==> src/rtl/alu_cmd_driver_if.sv <==
// Purpose: command, ALU-operand and response signals of alu_cmd_driver.
// Latency: none; this file only declares wires.
// Backpressure: cmd_valid/cmd_ready and rsp_valid/rsp_ready handshakes.
interface alu_cmd_driver_if;
    logic       cmd_valid;
    logic       cmd_ready;
    logic [7:0] cmd_a;
    logic [7:0] cmd_b;
    logic [1:0] cmd_s;

    logic [7:0] alu_a;
    logic [7:0] alu_b;
    logic [1:0] alu_s;
    logic [7:0] alu_f;
    logic       alu_ovf;

    logic       rsp_valid;
    logic       rsp_ready;
    logic [7:0] rsp_f;
    logic       rsp_ovf;
    logic [1:0] rsp_s;

    // Requester side: issues commands, sinks responses, and hosts the ALU.
    modport master (
        output cmd_valid, cmd_a, cmd_b, cmd_s,
        input  cmd_ready,
        input  alu_a, alu_b, alu_s,
        output alu_f, alu_ovf,
        input  rsp_valid, rsp_f, rsp_ovf, rsp_s,
        output rsp_ready
    );

    // Driver side: accepts commands, drives the ALU, returns responses.
    modport slave (
        input  cmd_valid, cmd_a, cmd_b, cmd_s,
        output cmd_ready,
        output alu_a, alu_b, alu_s,
        input  alu_f, alu_ovf,
        output rsp_valid, rsp_f, rsp_ovf, rsp_s,
        input  rsp_ready
    );
endinterface

==> src/rtl/alu_cmd_driver.sv <==
// Purpose: registers a command onto an external combinational ALU, samples its result.
// Latency: response valid SETTLE_CYC cycles after command accept; one command in flight.
// Backpressure: cmd_ready only in IDLE; the response is held until rsp_ready.
module alu_cmd_driver #(
    parameter int unsigned SETTLE_CYC = 1
) (
    input  logic              clk,
    input  logic              rst_n,
    alu_cmd_driver_if.slave   bus,
    output logic              ovf_sticky,
    input  logic              sticky_clr,
    output logic [7:0]        op_count
);

    typedef enum logic [1:0] {
        IDLE = 2'd0,
        WAIT = 2'd1,
        RESP = 2'd2
    } state_t;

    localparam logic [3:0] SETTLE_LOAD = 4'(SETTLE_CYC - 1);

    state_t     state;
    state_t     state_nxt;
    logic [3:0] settle_cnt;
    logic       accept;
    logic       capture;
    logic       rsp_hs;
    logic       cap_ovf;

    // Ready is gated by rst_n so it drops the instant reset asserts.
    assign bus.cmd_ready = rst_n && (state == IDLE);

    assign accept  = bus.cmd_valid && (state == IDLE);
    assign capture = (state == WAIT) && (settle_cnt == 4'd0);
    assign rsp_hs  = (state == RESP) && bus.rsp_ready;
    // Overflow is only meaningful for the add operation.
    assign cap_ovf = (bus.alu_s == 2'b00) ? bus.alu_ovf : 1'b0;

    // State register.
    always_ff @(posedge clk or negedge rst_n) begin
        if (!rst_n) begin
            state <= IDLE;
        end else begin
            state <= state_nxt;
        end
    end

    // Next-state logic.
    always_comb begin
        state_nxt = state;
        case (state)
            IDLE:    if (accept)  state_nxt = WAIT;
            WAIT:    if (capture) state_nxt = RESP;
            RESP:    if (rsp_hs)  state_nxt = IDLE;
            default: state_nxt = IDLE;
        endcase
    end

    // Operand registers and settle counter; operands only change on accept.
    always_ff @(posedge clk or negedge rst_n) begin
        if (!rst_n) begin
            bus.alu_a  <= 8'h00;
            bus.alu_b  <= 8'h00;
            bus.alu_s  <= 2'b00;
            settle_cnt <= 4'd0;
        end else if (accept) begin
            bus.alu_a  <= bus.cmd_a;
            bus.alu_b  <= bus.cmd_b;
            bus.alu_s  <= bus.cmd_s;
            settle_cnt <= SETTLE_LOAD;
        end else if ((state == WAIT) && (settle_cnt != 4'd0)) begin
            settle_cnt <= settle_cnt - 4'd1;
        end
    end

    // Response registers; payload is kept after the handshake.
    always_ff @(posedge clk or negedge rst_n) begin
        if (!rst_n) begin
            bus.rsp_valid <= 1'b0;
            bus.rsp_f     <= 8'h00;
            bus.rsp_ovf   <= 1'b0;
            bus.rsp_s     <= 2'b00;
        end else if (capture) begin
            bus.rsp_valid <= 1'b1;
            bus.rsp_f     <= bus.alu_f;
            bus.rsp_ovf   <= cap_ovf;
            bus.rsp_s     <= bus.alu_s;
        end else if (rsp_hs) begin
            bus.rsp_valid <= 1'b0;
        end
    end

    // Sticky overflow: a capture with overflow beats a simultaneous clear.
    always_ff @(posedge clk or negedge rst_n) begin
        if (!rst_n) begin
            ovf_sticky <= 1'b0;
        end else if (capture && cap_ovf) begin
            ovf_sticky <= 1'b1;
        end else if (sticky_clr) begin
            ovf_sticky <= 1'b0;
        end
    end

    // Completed-response counter, wraps silently.
    always_ff @(posedge clk or negedge rst_n) begin
        if (!rst_n) begin
            op_count <= 8'h00;
        end else if (rsp_hs) begin
            op_count <= op_count + 8'h01;
        end
    end

endmodule

==> src/flat_wrapper.sv <==
// flat-port wrapper written by rule: the top's interface ports become plain ports
module alu_cmd_driver_flat 
#(
    parameter int unsigned SETTLE_CYC = 1
)
  (clk, rst_n, ovf_sticky, sticky_clr, op_count, bus_cmd_valid, bus_cmd_a, bus_cmd_b, bus_cmd_s, bus_cmd_ready, bus_alu_a, bus_alu_b, bus_alu_s, bus_alu_f, bus_alu_ovf, bus_rsp_valid, bus_rsp_f, bus_rsp_ovf, bus_rsp_s, bus_rsp_ready);
  alu_cmd_driver_if bus_i ();
  input  logic clk;
  input  logic rst_n;
  output logic ovf_sticky;
  input  logic sticky_clr;
  output logic [7:0] op_count;
  input wire logic [$bits(bus_i.cmd_valid)-1:0] bus_cmd_valid;
  input wire logic [$bits(bus_i.cmd_a)-1:0] bus_cmd_a;
  input wire logic [$bits(bus_i.cmd_b)-1:0] bus_cmd_b;
  input wire logic [$bits(bus_i.cmd_s)-1:0] bus_cmd_s;
  output wire logic [$bits(bus_i.cmd_ready)-1:0] bus_cmd_ready;
  output wire logic [$bits(bus_i.alu_a)-1:0] bus_alu_a;
  output wire logic [$bits(bus_i.alu_b)-1:0] bus_alu_b;
  output wire logic [$bits(bus_i.alu_s)-1:0] bus_alu_s;
  input wire logic [$bits(bus_i.alu_f)-1:0] bus_alu_f;
  input wire logic [$bits(bus_i.alu_ovf)-1:0] bus_alu_ovf;
  output wire logic [$bits(bus_i.rsp_valid)-1:0] bus_rsp_valid;
  output wire logic [$bits(bus_i.rsp_f)-1:0] bus_rsp_f;
  output wire logic [$bits(bus_i.rsp_ovf)-1:0] bus_rsp_ovf;
  output wire logic [$bits(bus_i.rsp_s)-1:0] bus_rsp_s;
  input wire logic [$bits(bus_i.rsp_ready)-1:0] bus_rsp_ready;
  assign bus_i.cmd_valid = bus_cmd_valid;
  assign bus_i.cmd_a = bus_cmd_a;
  assign bus_i.cmd_b = bus_cmd_b;
  assign bus_i.cmd_s = bus_cmd_s;
  assign bus_cmd_ready = bus_i.cmd_ready;
  assign bus_alu_a = bus_i.alu_a;
  assign bus_alu_b = bus_i.alu_b;
  assign bus_alu_s = bus_i.alu_s;
  assign bus_i.alu_f = bus_alu_f;
  assign bus_i.alu_ovf = bus_alu_ovf;
  assign bus_rsp_valid = bus_i.rsp_valid;
  assign bus_rsp_f = bus_i.rsp_f;
  assign bus_rsp_ovf = bus_i.rsp_ovf;
  assign bus_rsp_s = bus_i.rsp_s;
  assign bus_i.rsp_ready = bus_rsp_ready;
  alu_cmd_driver #(.SETTLE_CYC(SETTLE_CYC)) u_core (.clk(clk), .rst_n(rst_n), .bus(bus_i), .ovf_sticky(ovf_sticky), .sticky_clr(sticky_clr), .op_count(op_count));
endmodule
==> config.mk <==
export PLATFORM = asap7
export DESIGN_NAME = alu_cmd_driver_flat
export DESIGN_NICKNAME = d
export VERILOG_FILES = /design/src/rtl/alu_cmd_driver_if.sv /design/src/rtl/alu_cmd_driver.sv /design/src/flat_wrapper.sv
export SDC_FILE = /design/constraint.sdc
export NUM_CORES = 1
export LEC_CHECK = 0
export ABC_CLOCK_PERIOD_IN_PS = 315
export BUFFER_PORTS_ARGS = -buffer_cell BUFx2_ASAP7_75t_R
export CORE_UTILIZATION = 52
export CORNER = TC
export CTS_CLUSTER_DIAMETER = 25
export CTS_CLUSTER_SIZE = 30
export DETAILED_ROUTE_END_ITERATION = 16
export PLACE_DENSITY = 0.81
export SYNTH_ARGS = -nofsm -noshare
export SYNTH_HDL_FRONTEND = slang
export SYNTH_SLANG_ARGS = --single-unit
==> constraint.sdc <==
# times in ps, capacitances in fF
create_clock -name clk -period 315 [get_ports clk]
set_input_delay 63 -clock clk [delete_from_list [all_inputs] [get_ports clk]]
set_output_delay 63 -clock clk [all_outputs]
set_load 0.5 [all_outputs]
==> asap7_excerpts/config.mk <==
# Excerpt of asap7/config.mk
# The design's config.mk overrides what is set with ?=.
export DONT_USE_CELLS          = *x1p*_ASAP7* *xp*_ASAP7*
export DONT_USE_CELLS          += SDF* ICG*
export IO_PLACER_H             ?= M4
export IO_PLACER_V             ?= M5
export MIN_ROUTING_LAYER       ?= M2
export MIN_CLK_ROUTING_LAYER   ?= M4
export MAX_ROUTING_LAYER       ?= M7
==> asap7_excerpts/tech.lef <==
# Excerpt of asap7/lef/asap7_tech_1x_201209.lef
LAYER M2
  TYPE ROUTING ;
  DIRECTION HORIZONTAL ;
  WIDTH 0.018 ;
  PITCH 0.045 0.036 ;
END M2
LAYER M3
  TYPE ROUTING ;
  DIRECTION VERTICAL ;
  PITCH 0.036 ;
  WIDTH 0.018 ;
END M3
LAYER M4
  TYPE ROUTING ;
  DIRECTION HORIZONTAL ;
  PITCH 0.048 ;
  WIDTH 0.024 ;
END M4
LAYER M5
  TYPE ROUTING ;
  DIRECTION VERTICAL ;
  PITCH 0.048 ;
  WIDTH 0.024 ;
END M5
LAYER M6
  TYPE ROUTING ;
  DIRECTION HORIZONTAL ;
  PITCH 0.064 ;
  WIDTH 0.032 ;
END M6
LAYER M7
  TYPE ROUTING ;
  DIRECTION VERTICAL ;
  PITCH 0.064 ;
  WIDTH 0.032 ;
  TYPE ROUTING ;
  DIRECTION VERTICAL ;
END M7
# Excerpt of asap7/lef/asap7sc7p5t_28_R_1x_220121a.lef
SITE asap7sc7p5t
  CLASS CORE ;
  SIZE 0.054 BY 0.270 ;
END asap7sc7p5t
==> asap7_excerpts/setRC.tcl <==
# Excerpt of asap7/setRC.tcl
# Resistance in kohm and capacitance in fF, per um of wire. Final timing uses extracted values instead.
set_layer_rc -layer M2 -resistance 4.62311E-02 -capacitance 1.84542E-01
set_layer_rc -layer M3 -resistance 3.63251E-02 -capacitance 1.53955E-01
set_layer_rc -layer M4 -resistance 2.03083E-02 -capacitance 1.89434E-01
set_layer_rc -layer M5 -resistance 1.93005E-02 -capacitance 1.71593E-01
set_layer_rc -layer M6 -resistance 1.18619E-02 -capacitance 1.76146E-01
set_layer_rc -layer M7 -resistance 1.25311E-02 -capacitance 1.47030E-01
set_wire_rc -signal -resistance 3.23151E-02 -capacitance 1.73323E-01
set_wire_rc -clock -resistance 5.13971E-02 -capacitance 1.44549E-01
==> asap7_excerpts/cells.lib <==
/* An excerpt, not the whole library; the values are those that the flow read. It holds, for a
   selection of cell families, the type with the most total area after synthesis of the first run.
   Some cells of the worst setup path after layout of the first run are included. Some of that
   path's arcs have their delay table, with only the index points near the path's slews and loads.
   Further tables are examples, with their first few index points only. All files have the units and
   conditions of the first. Other cells, attributes and tables are omitted. */
/* asap7/lib/NLDM/asap7sc7p5t_AO_RVT_TT_nldm_211120.lib.gz */
library (asap7sc7p5t_AO_RVT_TT_nldm_211120) {
  delay_model : table_lookup;
  capacitive_load_unit (1,ff);
  leakage_power_unit : "1pW";
  time_unit : "1ps";
  voltage_unit : "1V";
  input_threshold_pct_fall : 50;
  input_threshold_pct_rise : 50;
  nom_temperature : 25;
  nom_voltage : 0.7;
  output_threshold_pct_fall : 50;
  output_threshold_pct_rise : 50;
  slew_lower_threshold_pct_fall : 10;
  slew_lower_threshold_pct_rise : 10;
  slew_upper_threshold_pct_fall : 90;
  slew_upper_threshold_pct_rise : 90;
  operating_conditions (PVT_0P7V_25C) {
    process : 1;
    temperature : 25;
    voltage : 0.7;
  }
  cell (AO21x1_ASAP7_75t_R) {
    area : 0.08748;
    leakage_power () {
      value : 121.333;
    }
    pin (Y) {
      direction : output;
      function : "(A1 * A2) + (B)";
      max_capacitance : 46.08;
    }
    pin (A1) {
      direction : input;
      capacitance : 0.556025;
    }
    pin (A2) {
      direction : input;
      capacitance : 0.57002;
    }
    pin (B) {
      direction : input;
      capacitance : 0.570737;
    }
  }
}
/* asap7/lib/NLDM/asap7sc7p5t_INVBUF_RVT_TT_nldm_220122.lib.gz */
library (asap7sc7p5t_INVBUF_RVT_TT_nldm_211120) {
  lu_table_template (delay_template_7x7_x1) {
    variable_1 : input_net_transition;
    variable_2 : total_output_net_capacitance;
  }
  cell (BUFx2_ASAP7_75t_R) {
    area : 0.0729;
    pin (Y) {
      direction : output;
      function : "A";
      max_capacitance : 92.16;
      timing () {
        related_pin : "A";
        timing_sense : positive_unate;
        timing_type : combinational;
        cell_rise (delay_template_7x7_x1) {
          index_1 ("5, 10, 20");
          index_2 ("1.44, 2.88");
          values ( \
            "17.1391, 20.4947", \
            "18.9382, 22.2233", \
            "22.2077, 25.515" \
          );
        }
      }
    }
    pin (A) {
      direction : input;
      capacitance : 0.534279;
    }
  }
  cell (INVx1_ASAP7_75t_R) {
    area : 0.04374;
    leakage_power () {
      value : 51.1588;
    }
    pin (Y) {
      direction : output;
      function : "!A";
      max_capacitance : 46.08;
    }
    pin (A) {
      direction : input;
      capacitance : 0.619928;
    }
  }
}
/* asap7/lib/NLDM/asap7sc7p5t_SEQ_RVT_TT_nldm_220123.lib */
library (asap7sc7p5t_SEQ_RVT_TT_nldm_220123) {
  lu_table_template (delay_template_7x7) {
    variable_1 : input_net_transition;
    variable_2 : total_output_net_capacitance;
  }
  power_lut_template (passive_power_template_7x1) {
    variable_1 : input_transition_time;
  }
  cell (DFFASRHQNx1_ASAP7_75t_R) {
    area : 0.37908;
    leakage_power () {
      value : 288.555;
    }
    pin (QN) {
      direction : output;
      function : "IQN";
      max_capacitance : 46.08;
      timing () {
        related_pin : "CLK";
        timing_sense : non_unate;
        timing_type : rising_edge;
        cell_rise (delay_template_7x7) {
          index_1 ("20, 40");
          index_2 ("2.88, 5.76, 11.52");
          values ( \
            "70.0939, 84.197, 108.496", \
            "75.668, 89.7751, 114.05" \
          );
        }
      }
    }
    pin (CLK) {
      direction : input;
      capacitance : 0.462899;
      internal_power () {
        when : "(!D * !RESETN * !SETN * !QN)";
        rise_power (passive_power_template_7x1) {
          index_1 ("5, 10");
          values ( \
            "0.267014, 0.264108" \
          );
        }
      }
    }
    pin (D) {
      direction : input;
      capacitance : 0.561679;
    }
    pin (RESETN) {
      direction : input;
      capacitance : 0.73979;
    }
    pin (SETN) {
      direction : input;
      capacitance : 1.07945;
    }
    ff (IQN,IQNN) {
      clear : "!SETN";
      clocked_on : "CLK";
      next_state : "!D";
      preset : "!RESETN";
    }
  }
}
/* asap7/lib/NLDM/asap7sc7p5t_SIMPLE_RVT_TT_nldm_211120.lib.gz */
library (asap7sc7p5t_SIMPLE_RVT_TT_nldm_211120) {
  lu_table_template (delay_template_7x7_x1) {
    variable_1 : input_net_transition;
    variable_2 : total_output_net_capacitance;
  }
  cell (AND2x2_ASAP7_75t_R) {
    area : 0.08748;
    leakage_power () {
      value : 149.786;
    }
    pin (Y) {
      direction : output;
      function : "(A * B)";
      max_capacitance : 92.16;
    }
    pin (A) {
      direction : input;
      capacitance : 0.483326;
    }
    pin (B) {
      direction : input;
      capacitance : 0.526322;
    }
  }
  cell (AND3x1_ASAP7_75t_R) {
    area : 0.08748;
    pin (Y) {
      direction : output;
      function : "(A * B * C)";
      max_capacitance : 46.08;
      timing () {
        related_pin : "B";
        timing_sense : positive_unate;
        timing_type : combinational;
        cell_rise (delay_template_7x7_x1) {
          index_1 ("40, 80, 160, 320");
          index_2 ("0.72, 1.44");
          values ( \
            "30.2558, 34.1009", \
            "36.0929, 39.9638", \
            "44.0733, 48.1499", \
            "55.2132, 59.7234" \
          );
        }
      }
    }
    pin (A) {
      direction : input;
      capacitance : 0.589755;
    }
    pin (B) {
      direction : input;
      capacitance : 0.553015;
    }
    pin (C) {
      direction : input;
      capacitance : 0.55229;
    }
  }
  cell (NOR2x1_ASAP7_75t_R) {
    area : 0.08748;
    leakage_power () {
      value : 82.0628;
    }
    pin (Y) {
      direction : output;
      function : "(!A * !B)";
      max_capacitance : 46.08;
    }
    pin (A) {
      direction : input;
      capacitance : 1.00136;
    }
    pin (B) {
      direction : input;
      capacitance : 1.01718;
    }
  }
}
# ---- Word level (Yosys, flattened, before mapping)
# Index checks and enable logic that the tools add are counted.
dict set report totals {
  ff_bits 45
  inputBits 32
  out_inout_bits 40
}
dict set report classes {
  eq_ne 5
  reduce_logical 14
  mux 11
  addsub 2
}
# op count
set op_table {}
lappend op_table {{$add 8x1->8 const B} 1}
lappend op_table {{$mux 4} 2}
lappend op_table {{$logic_and 1x1->1} 6}
lappend op_table {{$mux 2} 3}
lappend op_table {{$ne 2x1->1 const B} 3}
lappend op_table {{$pmux 2 s3} 1}
lappend op_table {{$reduce_bool 2->1} 3}
lappend op_table {{$mux 1} 5}
lappend op_table {{$logic_not 2->1} 2}
lappend op_table {{$logic_not 4->1} 1}
lappend op_table {{$reduce_bool 4->1} 1}
lappend op_table {{$sub 4x1->4 const B} 1}
lappend op_table {{$reduce_and 3->1} 1}
lappend op_table {{$eq 2x1->1 const B} 1}
lappend op_table {{$eq 2x2->1 const B} 1}

# ---- Logic depth before layout (Yosys ltp)
# Gate-level depths: netlist of the first run.
dict set report logic_depth {
  depth_word 4
  ltp_mapped 5
  depth_no_buf 4
}

# ---- Worst setup path after synthesis of the first run
# OpenSTA, ideal clock, no wires.
dict set report synth_timing {
  path_type {register to register}
  startpoint {register u_core.settle_cnt[0]}
  endpoint {register, netlist name u_core.bus.rsp_f[0]}
  period_less_slack_ps 233.7
  setup_slack_ps 81.3
  setup_ps 18.8
  stages_incl_launch_ff 6
  arrival_ps 214.9
  cell_sequence {DFFASRHQNx1 AND4x1 AND3x1 BUFx3 AND2x2 AO21x2}
}
dict set report synth_between {
  elab_chain_cells 2
}
# element line
set synth_rtl {}
lappend synth_rtl {{from (decl)} alu_cmd_driver.sv:25} ;# logic [3:0] settle_cnt;
lappend synth_rtl {{from (signal assigned)} alu_cmd_driver.sv:73} ;# settle_cnt <= settle_cnt - 4'd1;
lappend synth_rtl {{$logic_not 4->1} alu_cmd_driver.sv:35} ;# assign capture = (state == WAIT) && (settle_cnt == 4'd0);
lappend synth_rtl {{$logic_and 1x1->1} alu_cmd_driver.sv:35}
# No other way between the ends.
# A chain may end at the register's enable or synchronous reset.

# ---- Final worst setup path of the first run
dict set report layout_timing {
  startpoint {register u_core.state[1]}
  endpoint {output bus_cmd_ready}
}
dict set report layout_between {
  elab_chain_cells 2
}
# element line
set layout_rtl {}
lappend layout_rtl {{from (decl)} alu_cmd_driver.sv:23} ;# state_t state;
lappend layout_rtl {{from (signal assigned)} alu_cmd_driver.sv:45} ;# state <= state_nxt;
lappend layout_rtl {{$logic_not 2->1} alu_cmd_driver.sv:32} ;# assign bus.cmd_ready = rst_n && (state == IDLE);
lappend layout_rtl {{$logic_and 1x1->1} alu_cmd_driver.sv:32}
lappend layout_rtl {{to (decl)} flat_wrapper.sv:17} ;# output wire logic [$bits(bus_i.cmd_ready)-1:0] bus_cmd_ready;
# No other way between the ends.

# ---- Use of the excerpt's cells after synthesis of the first run
# cell_type count area_um2
set synth_cells_by_type {}
lappend synth_cells_by_type {DFFASRHQNx1 45 17.059}
lappend synth_cells_by_type {AO21x1 26 2.274}
lappend synth_cells_by_type {INVx1 45 1.968}
lappend synth_cells_by_type {NOR2x1 21 1.837}
lappend synth_cells_by_type {AND2x2 11 0.962}
lappend synth_cells_by_type {AND3x1 5 0.437}
lappend synth_cells_by_type {BUFx2 3 0.219}
lappend synth_cells_by_type {{types not in the excerpt (16)} 44 4.797}
lappend synth_cells_by_type {{all cells} 200 29.554}

# ---- Cell delays on the worst setup path of the routed design of the first run
# With extracted wires. A load is pins plus wire; the timer also models wire resistance, so a delay can differ from the table's value at that load.
dict set report layout_launch {
  path_type {register to output}
  launch_clock_arrival_ps 54.0
}
# cell_type arc edge_in_out wire_delay_in_ps input_transition_ps load_fF arc_delay_ps out_arrival_ps
set layout_arcs {}
lappend layout_arcs {DFFASRHQNx1 {CLK -> QN} {rise -> rise} 0.0 37.1 8.42 99.4 153.4}
lappend layout_arcs {AND3x1 {B -> Y} {rise -> rise} 0.6 88.8 0.63 36.5 190.6}
lappend layout_arcs {BUFx2 {A -> Y} {rise -> rise} 0.0 13.4 0.88 18.8 209.4}
dict set report layout_path_end {
  arrival_ps 209.5
  required_time_ps 252.0
  setup_slack_ps 42.5
}

==> run summary, run 1 <==
In this run, synthesis produced a sequential element count of 45. After routing the design area is 38.5 um^2. The setup path with the least slack is of type flip-flop to primary output. Across the VDD grid, the largest voltage drop is 3.72 mV. TritonCTS built the clock tree. Count of different cell masters after synthesis: 23. The tree is rooted in a BUFx2_ASAP7_75t_R.

The portion of synthesized cell area occupied by the leading cell type came out at 57.7%. Via count of the first global-routing pass: 2001. Cell with the largest stage delay on the worst path: DFFASRHQNx1_ASAP7_75t_R. The total core area is 54.7 um^2.

The first detailed-routing pass ran for 3 iterations. Once placement finished, the instance area stood at 37.9 um^2. The die covers 91.0 um^2. From synthesis to final layout, the design area changed by 30.3%. The die is 9.54 um wide. The total count of hold-check failures in the final report is 0, and the placed wire-length estimate after detailed placement is 413 um. The tools report the category of the worst setup path launch point as a flip-flop.

The filler cells instantiated in the layout total 293. In this run the worst hold path is classified as input pin to flip-flop. The number of nets with antenna violations after detailed routing was 0. By area the synthesized netlist is led by DFFASRHQNx1_ASAP7_75t_R, AO21x1_ASAP7_75t_R, INVx1_ASAP7_75t_R, NOR2x1_ASAP7_75t_R, AND2x2_ASAP7_75t_R.

Setup violations remaining at the end of the flow were counted as 0. The area of combinational cells with multiple inputs is 9.86 um^2, and the biggest cell delay along the critical path is 99 ps. The max-cap check violation count is 0, and the fraction of the mapped netlist area in adder cells is 0%. After detailed routing, the number of remaining DRC violations is 0. The CTS clock-pin slew for the worst setup and hold paths was 38 ps. For this run, the post-layout net count is 349. The detailed-route wire length was 529 um. The overall fraction of global-route tracks in use was 7.59%; the largest fanout on the critical path was 11.

The routed layout has 2053 vias. Critical path data required time: 252 ps. The largest total area in the synthesized netlist belongs to DFFASRHQNx1_ASAP7_75t_R. The maximum number of pins on one net before global-route repair came out at 46. The tools report the type of destination of the critical path as a primary output. For this run, the number of standard cells in the final layout without fillers is 371. The run gives 200 as the gate count of the mapped netlist. Total number of yosys warnings: 1. Once the floorplan was initialized, standard cells occupied 54.0% of the core. In this run the power density over the cells is 19800 nW/um^2. The footprint of the flip-flops and latches was 17.1 um^2; the sequential element share of the synthesized area was 57.7%. The fraction of synthesized cell area in xor and xnor cells came out at 3.90%.

At the worst endpoint, the arrival time is 209 ps. 72 I/O pins were placed. Relative contribution of the clock network to total power: 10.4%. For this design, the CTS-stage hold fixing added 0 buffers. Based on the critical path, the design can be clocked at up to 3670 MHz. The gate family responsible for the most delay along the worst path is flip-flops. The repair_antennas step left the layout with diodes totalling 0. At the later pin of the worst-skew pair, clock insertion delay measures 54 ps.

For the pin with the worst max-slew slack, the measured transition is 130 ps. The setup TNS after final layout is 0 ps. Measured in cells, the most critical reg-to-reg path has a length of 4. The die is 9.54 um tall. The critical path runs through a total of 2 cells.

Across all hold checks on the routed design, the worst slack comes to 20.9 ps. The floorplan has 27 rows. The sequential share of power was 44.0%. The tools report the total net switching power as 0.000267 W. Number of cells after detailed placement: 364. The post-layout utilization of the core is 70.4%. Cell internal power was estimated by the tool at 0.000497 W.

Total setup buffers inserted after CTS: 0. The via count normalized by instance count came out at 5.53. Summing the areas of all compound-gate instances in the mapped netlist gives 12.4% of the synthesized area. The worst path buffer plus inverter count was 1. For this design, the sink count on the clock tree is 45.

Setup repair after global routing left no endpoint under its margin. The critical path goes through AND3x1 -> BUFx2. The tools report the max-slew violation total from the final report as 0. Headroom to the max-slew limit came out at 59.3%. The simple-gate area share of the yosys netlist came out at 17.1%. Per report_power, the combinational group accounts for 45.6% of the total. On the final layout, the worst clock skew is 4.99 ps. The total overflow left after global routing is 0. Average instance area after synthesis: 0.148 um^2. Cell area after synthesis: 29.6 um^2. Cells with a size suffix above 1 make up 34.1% of the layout.

The main combinational cell family by area after synthesis is simple AND/OR/NAND/NOR gates. In this run, CTS created clock tree buffers numbering 5. The run gives 0.531 as the placer congestion estimate. Share of the cycle needed by the critical path after routing: 86.5%. The average detailed-routed wire length per instance works out to 1.43 um.

Port buffering added 71 buffers. The leakage power summed over all cells came out at 23.7 nW. The number of instances on the worst hold path came out at 2.

The depth of the CTS H-tree was 2; the clock period minus worst slack was 272 ps. In this run, post-CTS repair resized a total of 0 instances. In this run, the number of DRC markers left after iteration 0 of detailed routing was 43. The clock tree buffer depth is 2.

The run finished with clean final reports. In this run switching power makes up 35.0% of total power. The first global-routing pass estimated 866 um of wire.
[synthesized netlist by cell type (all sizes together)]
master,number
OR4,7
AO21,31
NAND2,3
OAI21,2
AND4,2
NOR2,21
AND3,5
OR3,2
AND5,1
XNOR2,7
OR2,2
INV,46
AND2,11
NAND3,1
BUF,7
AOI21,2
TIEHI,1
DFFASRHQN,45
OA21,4
[registers in the layout, summed over array words and instances (netlist names), 2 cells and up]
signal             count
u_core.bus.alu_s       2
u_core.settle_cnt      4
u_core.op_count        8
u_core.state           2
u_core.bus.rsp_s       2
u_core.bus.rsp_f       8
u_core.bus.alu_a       8
u_core.bus.alu_b       8
[metal layers]
metal | GRT usage, % | vias to the layer above | wire (um)
M4 | 2.89 | 58 | 51
M5 | 4.99 | 2 | 58
M7 | 0 | - | 0
M2 | 16.0 | 1067 | 182
M1 | - | 798 | -
M3 | 13.9 | 128 | 237
M6 | 0 | 0 | 0
[power by group through the flow]
stage               clock network (W)  logic [W]  registers (W)
finish                      0.0000796   0.000348       0.000336
global route                0.0000846   0.000370       0.000342
CTS                         0.0000802   0.000351       0.000337
detailed placement                  0   0.000349       0.000343
global placement                    0   0.000345       0.000341
floorplan                           0   0.000254       0.000331
[area by class of cell]
cell class	instances	area share [%]
tie cells	45	5.11
inverters	46	5.26
flip-flops and latches	45	44.3
multi-input cells	101	25.6
well taps	54	4.09
repair buffers	73	14.0
clock buffers	7	1.59
[placed cells by master, fill, tap and decap left out, types with 4 or more instances in the layout]
cell type	netlist	layout
INVx1_ASAP7_75t_R	45	45
NOR2x1_ASAP7_75t_R	21	21
BUFx2_ASAP7_75t_R	3	77
OA21x2_ASAP7_75t_R	4	4
AO21x1_ASAP7_75t_R	26	26
AND3x1_ASAP7_75t_R	5	5
DFFASRHQNx1_ASAP7_75t_R	45	45
AO21x2_ASAP7_75t_R	5	5
OR4x1_ASAP7_75t_R	7	7
TIEHIx1_ASAP7_75t_R	1	45
XNOR2x2_ASAP7_75t_R	5	5
AND2x2_ASAP7_75t_R	11	11
[cells by family (layout without fill, tap and decap cells)]
family | count (synthesis) | in the layout
simple gates | 55 | 55
buf+inv | 53 | 126
flops | 45 | 45
compound gates | 39 | 39
xor+xnor | 7 | 7
other cells | 1 | 45
[worst paths after layout]
kind / startpoint / end / slack [ps]
worst max register to register: u_core.settle_cnt[0]$_DFFE_PN0P_ / u_core.bus.rsp_ovf$_DFFE_PN0P_ / 44
worst min register to register: u_core.bus.rsp_valid$_DFFE_PN0P_ / u_core.bus.rsp_valid$_DFFE_PN0P_ / 55
min in group asynchronous: rst_n / u_core.bus.alu_a[2]$_DFFE_PN0P_ / 41
max in group asynchronous: rst_n / u_core.op_count[6]$_DFFE_PN0P_ / 239
worst min-delay path: bus_cmd_a[2] / u_core.bus.alu_a[2]$_DFFE_PN0P_ / 21
worst max-delay path: u_core.state[1]$_DFFE_PN0P_ / bus_cmd_ready / 43
[per-stage QoR]
stage	setup WS (ps)	total power, W
detailed placement	50.2	0.000692
global placement	53.4	0.000686
finish	42.5	0.000764
CTS	41.5	0.000768
floorplan	81.3	0.000584
global route	31.1	0.000797
Power figures use the tool's default switching activity.
==> run 2: changes to the inputs <==
CORE_UTILIZATION = 35   (was 52)
PLACE_DENSITY = unset   (was 0.81)
REMOVE_ABC_BUFFERS = 1   (was unset)
TNS_END_PERCENT = 30   (was unset)
==> run 2 against run 1 <==
- hold slack worse by 1.3 ps
- flip-flop and latch count is the same
- sequential share of layout area down 0.66 points
- combinational power is essentially flat
- total power increased by 2.2%
- register-to-register slack worse by 5 ps
- critical endpoint is now u_core.ovf_sticky$_DFFE_PN0P_
- sequential power is essentially flat
- critical path depth is 2 higher
- critical path type is now flip-flop to flip-flop
==> run summary, run 2 (synthesis gave the netlist of run 1 again) <==
Most common cell after layout, fill and taps aside: BUFx2_ASAP7_75t_R (unchanged). The class of the tightest hold or removal check is input pin to flip-flop (unchanged). The clock period minus worst slack is 277 ps (was 272 ps). The maximum number of pins on one net before global-route repair was 46 (unchanged); the via count normalized by instance count was 5.29 (was 5.53). The non-filler instance count after layout was 384 (was 371).

The tools report the via count of the first global-routing pass as 1985 (was 2001). For the detailed-routed wire length on M3, the log shows 222 um (was 237 um). The headroom to the max-slew limit is 58.2% (was 59.3%). The clock latency at the later pin of the worst-skew pair is 55 ps (was 54 ps). TritonCTS built the clock tree.

The run gives 902 um (was 866 um) as the global-route wire length before repair. The number of antenna cells inserted came out at 0 (unchanged). Violation count after the first detailed-route iteration: 35 (was 43). The power consumption is 0.000781 W (was 0.000764 W).

The total routed wire length on the M2 layer came out at 224 um (was 182 um). The max-cap check violation count was 0 (unchanged); the share of the cycle needed by the critical path after routing was 87.8% (was 86.5%). The CTS clock-pin slew for the worst setup and hold paths came out at 40 ps (was 38 ps). The placer congestion estimate is 0.521 (was 0.531), and the largest fanout on the critical path is 13 (was 11).

Most frequent cells in the layout: BUFx2_ASAP7_75t_R, INVx1_ASAP7_75t_R, DFFASRHQNx1_ASAP7_75t_R, TIEHIx1_ASAP7_75t_R, AO21x1_ASAP7_75t_R (unchanged). Number of rows created at floorplan: 33 (was 27). For the placed wire-length estimate after detailed placement, the log shows 397 um (was 413 um). The floorplan die height was 11.2 um (was 9.54 um); the setup-violating endpoint count in the final report was 0 (unchanged). The number of nets in the layout was 349 (unchanged); the total count of hold-check failures in the final report was 0 (unchanged). The tools report the number of cells after detailed placement as 376 (was 364).

The run gives 2033 (was 2053) as the total number of vias. The tools report the type of destination of the critical path as a flip-flop (was a primary output). The total core area was 81.3 um^2 (was 54.7 um^2); the max-slew violation total from the final report was 0 (unchanged). The average detailed-routed wire length per instance is 1.41 um (was 1.43 um).

The number of nets with antenna violations after detailed routing is 0 (unchanged), and the clock tree buffer depth is 2 (unchanged). The run gives 24.0 nW (was 23.7 nW) as the leakage power summed over all cells. The tools report the detailed-route wire length as 541 um (was 529 um). For the minimum setup slack after placement, the log shows 46.3 ps (was 50.2 ps). The slew at the pin closest to its max-slew limit was 134 ps (was 130 ps); the largest vdd supply drop was 4.81 mV (was 3.72 mV).

The run finished with clean final reports. The total power per unit cell area is 20000 nW/um^2 (was 19800 nW/um^2). The number of buffers inserted by port buffering is 71 (unchanged).

The depth of the CTS H-tree came out at 2 (unchanged). The overall fraction of global-route tracks in use is 5.49% (was 7.59%). The kind of critical path is flip-flop to flip-flop (was flip-flop to primary output). The initial core utilization was 36.3% (was 54.0%). Setup repair after global routing left no endpoint under its margin. The setup skew after layout was 5.47 ps (was 4.99 ps). The total setup buffers inserted after CTS is 0 (unchanged).

For the highest clock rate, the log shows 3610 MHz (was 3670 MHz). The post-route DRC violation count came out at 0 (unchanged). The x dimension of the die was 11.2 um (was 9.54 um). The top-level port count is 72 (unchanged), and the number of buffers created by CTS is 5 (unchanged). The run gives 125 um^2 (was 91.0 um^2) as the total die area.

The root cell of the clock tree is BUFx2_ASAP7_75t_R (unchanged). The critical path data required time came out at 353 ps (was 252 ps). The logs give 315 ps (was 209 ps) for the arrival time of the worst setup path and 0 (unchanged) for the number of instances resized during post-cts repair. For the setup TNS after final layout, the log shows 0 ps (unchanged).

The M4 wire length was 60 um (was 51 um). The run gives 45 (unchanged) as the number of clock sinks seen by CTS. The topmost layer with routed signal wires is M5.

Detailed-router iteration count before antenna repair: 2 (was 3). Layout-stage area growth over the synthesis result: 32.3% (was 30.3%). The total of hold buffers inserted after clock tree synthesis was 0 (unchanged). The fraction of final layout cells sized beyond drive strength 1 was 34.3% (was 34.1%); the worst setup slack after layout was 38.3 ps (was 42.5 ps). For the residual overflow from global routing, the log shows 0 (unchanged).

The category of the worst setup path launch point was a flip-flop (unchanged).
run 2: where the power goes:
part	switching [W]	total [W]	leakage (nW)	internal, W
Clock	0.0000524	0.0000982	1.02	0.0000458
Combinational	0.000153	0.000346	15.4	0.000193
Sequential	0.0000626	0.000336	7.66	0.000273
run 2: metal layers:
layer	up-vias	GRT usage [%]
M2	1083	12.3
M3	114	9.93
M1	798	-
M6	0	0
M7	-	0
M4	38	2.76
M5	0	2.19
run 2: layout make-up:
| class | count | area (um^2) |
|---|---|---|
| tie cells | 45 | 1.97 |
| well taps | 66 | 1.92 |
| fillers | 461 | 42.2 |
| inverters | 46 | 2.03 |
| flip-flops and latches | 45 | 17.1 |
| multi-input cells | 101 | 9.86 |
| repair buffers | 73 | 5.41 |
| clock buffers | 8 | 0.846 |
run 2: final timing paths:
kind                       depth (start not counted)                        startpoint  slack [ps]                          endpoint
min                                                2                      bus_cmd_a[4]          20   u_core.bus.alu_a[4]$_DFFE_PN0P_
min reg2reg                                        1  u_core.bus.rsp_valid$_DFFE_PN0P_          55  u_core.bus.rsp_valid$_DFFE_PN0P_
max in group asynchronous                          2                             rst_n         239   u_core.bus.alu_b[2]$_DFFE_PN0P_
min in group asynchronous                          2                             rst_n          39   u_core.bus.rsp_f[1]$_DFFE_PN0P_
max                                                4  u_core.settle_cnt[0]$_DFFE_PN0P_          38     u_core.ovf_sticky$_DFFE_PN0P_
max reg2reg                                        4  u_core.settle_cnt[0]$_DFFE_PN0P_          38     u_core.ovf_sticky$_DFFE_PN0P_
run 2: metrics by stage:
step,instance area [um^2],util [%],hold slack (ps)
CTS,39.1,48.1,17.8
finish,39.1,48.1,19.6
floorplan,30.9,-,41.8
global route,39.1,48.1,15.2
global placement,38.2,47.0,56.5
detailed placement,38.2,47.0,57.5
run 2: worst max-delay path, stage by stage (launching register included):
cell                     delay, ps
DFFASRHQNx1_ASAP7_75t_R         79
AND4x1_ASAP7_75t_R              49
AND3x1_ASAP7_75t_R              67
AND4x1_ASAP7_75t_R              44
AO21x1_ASAP7_75t_R              19
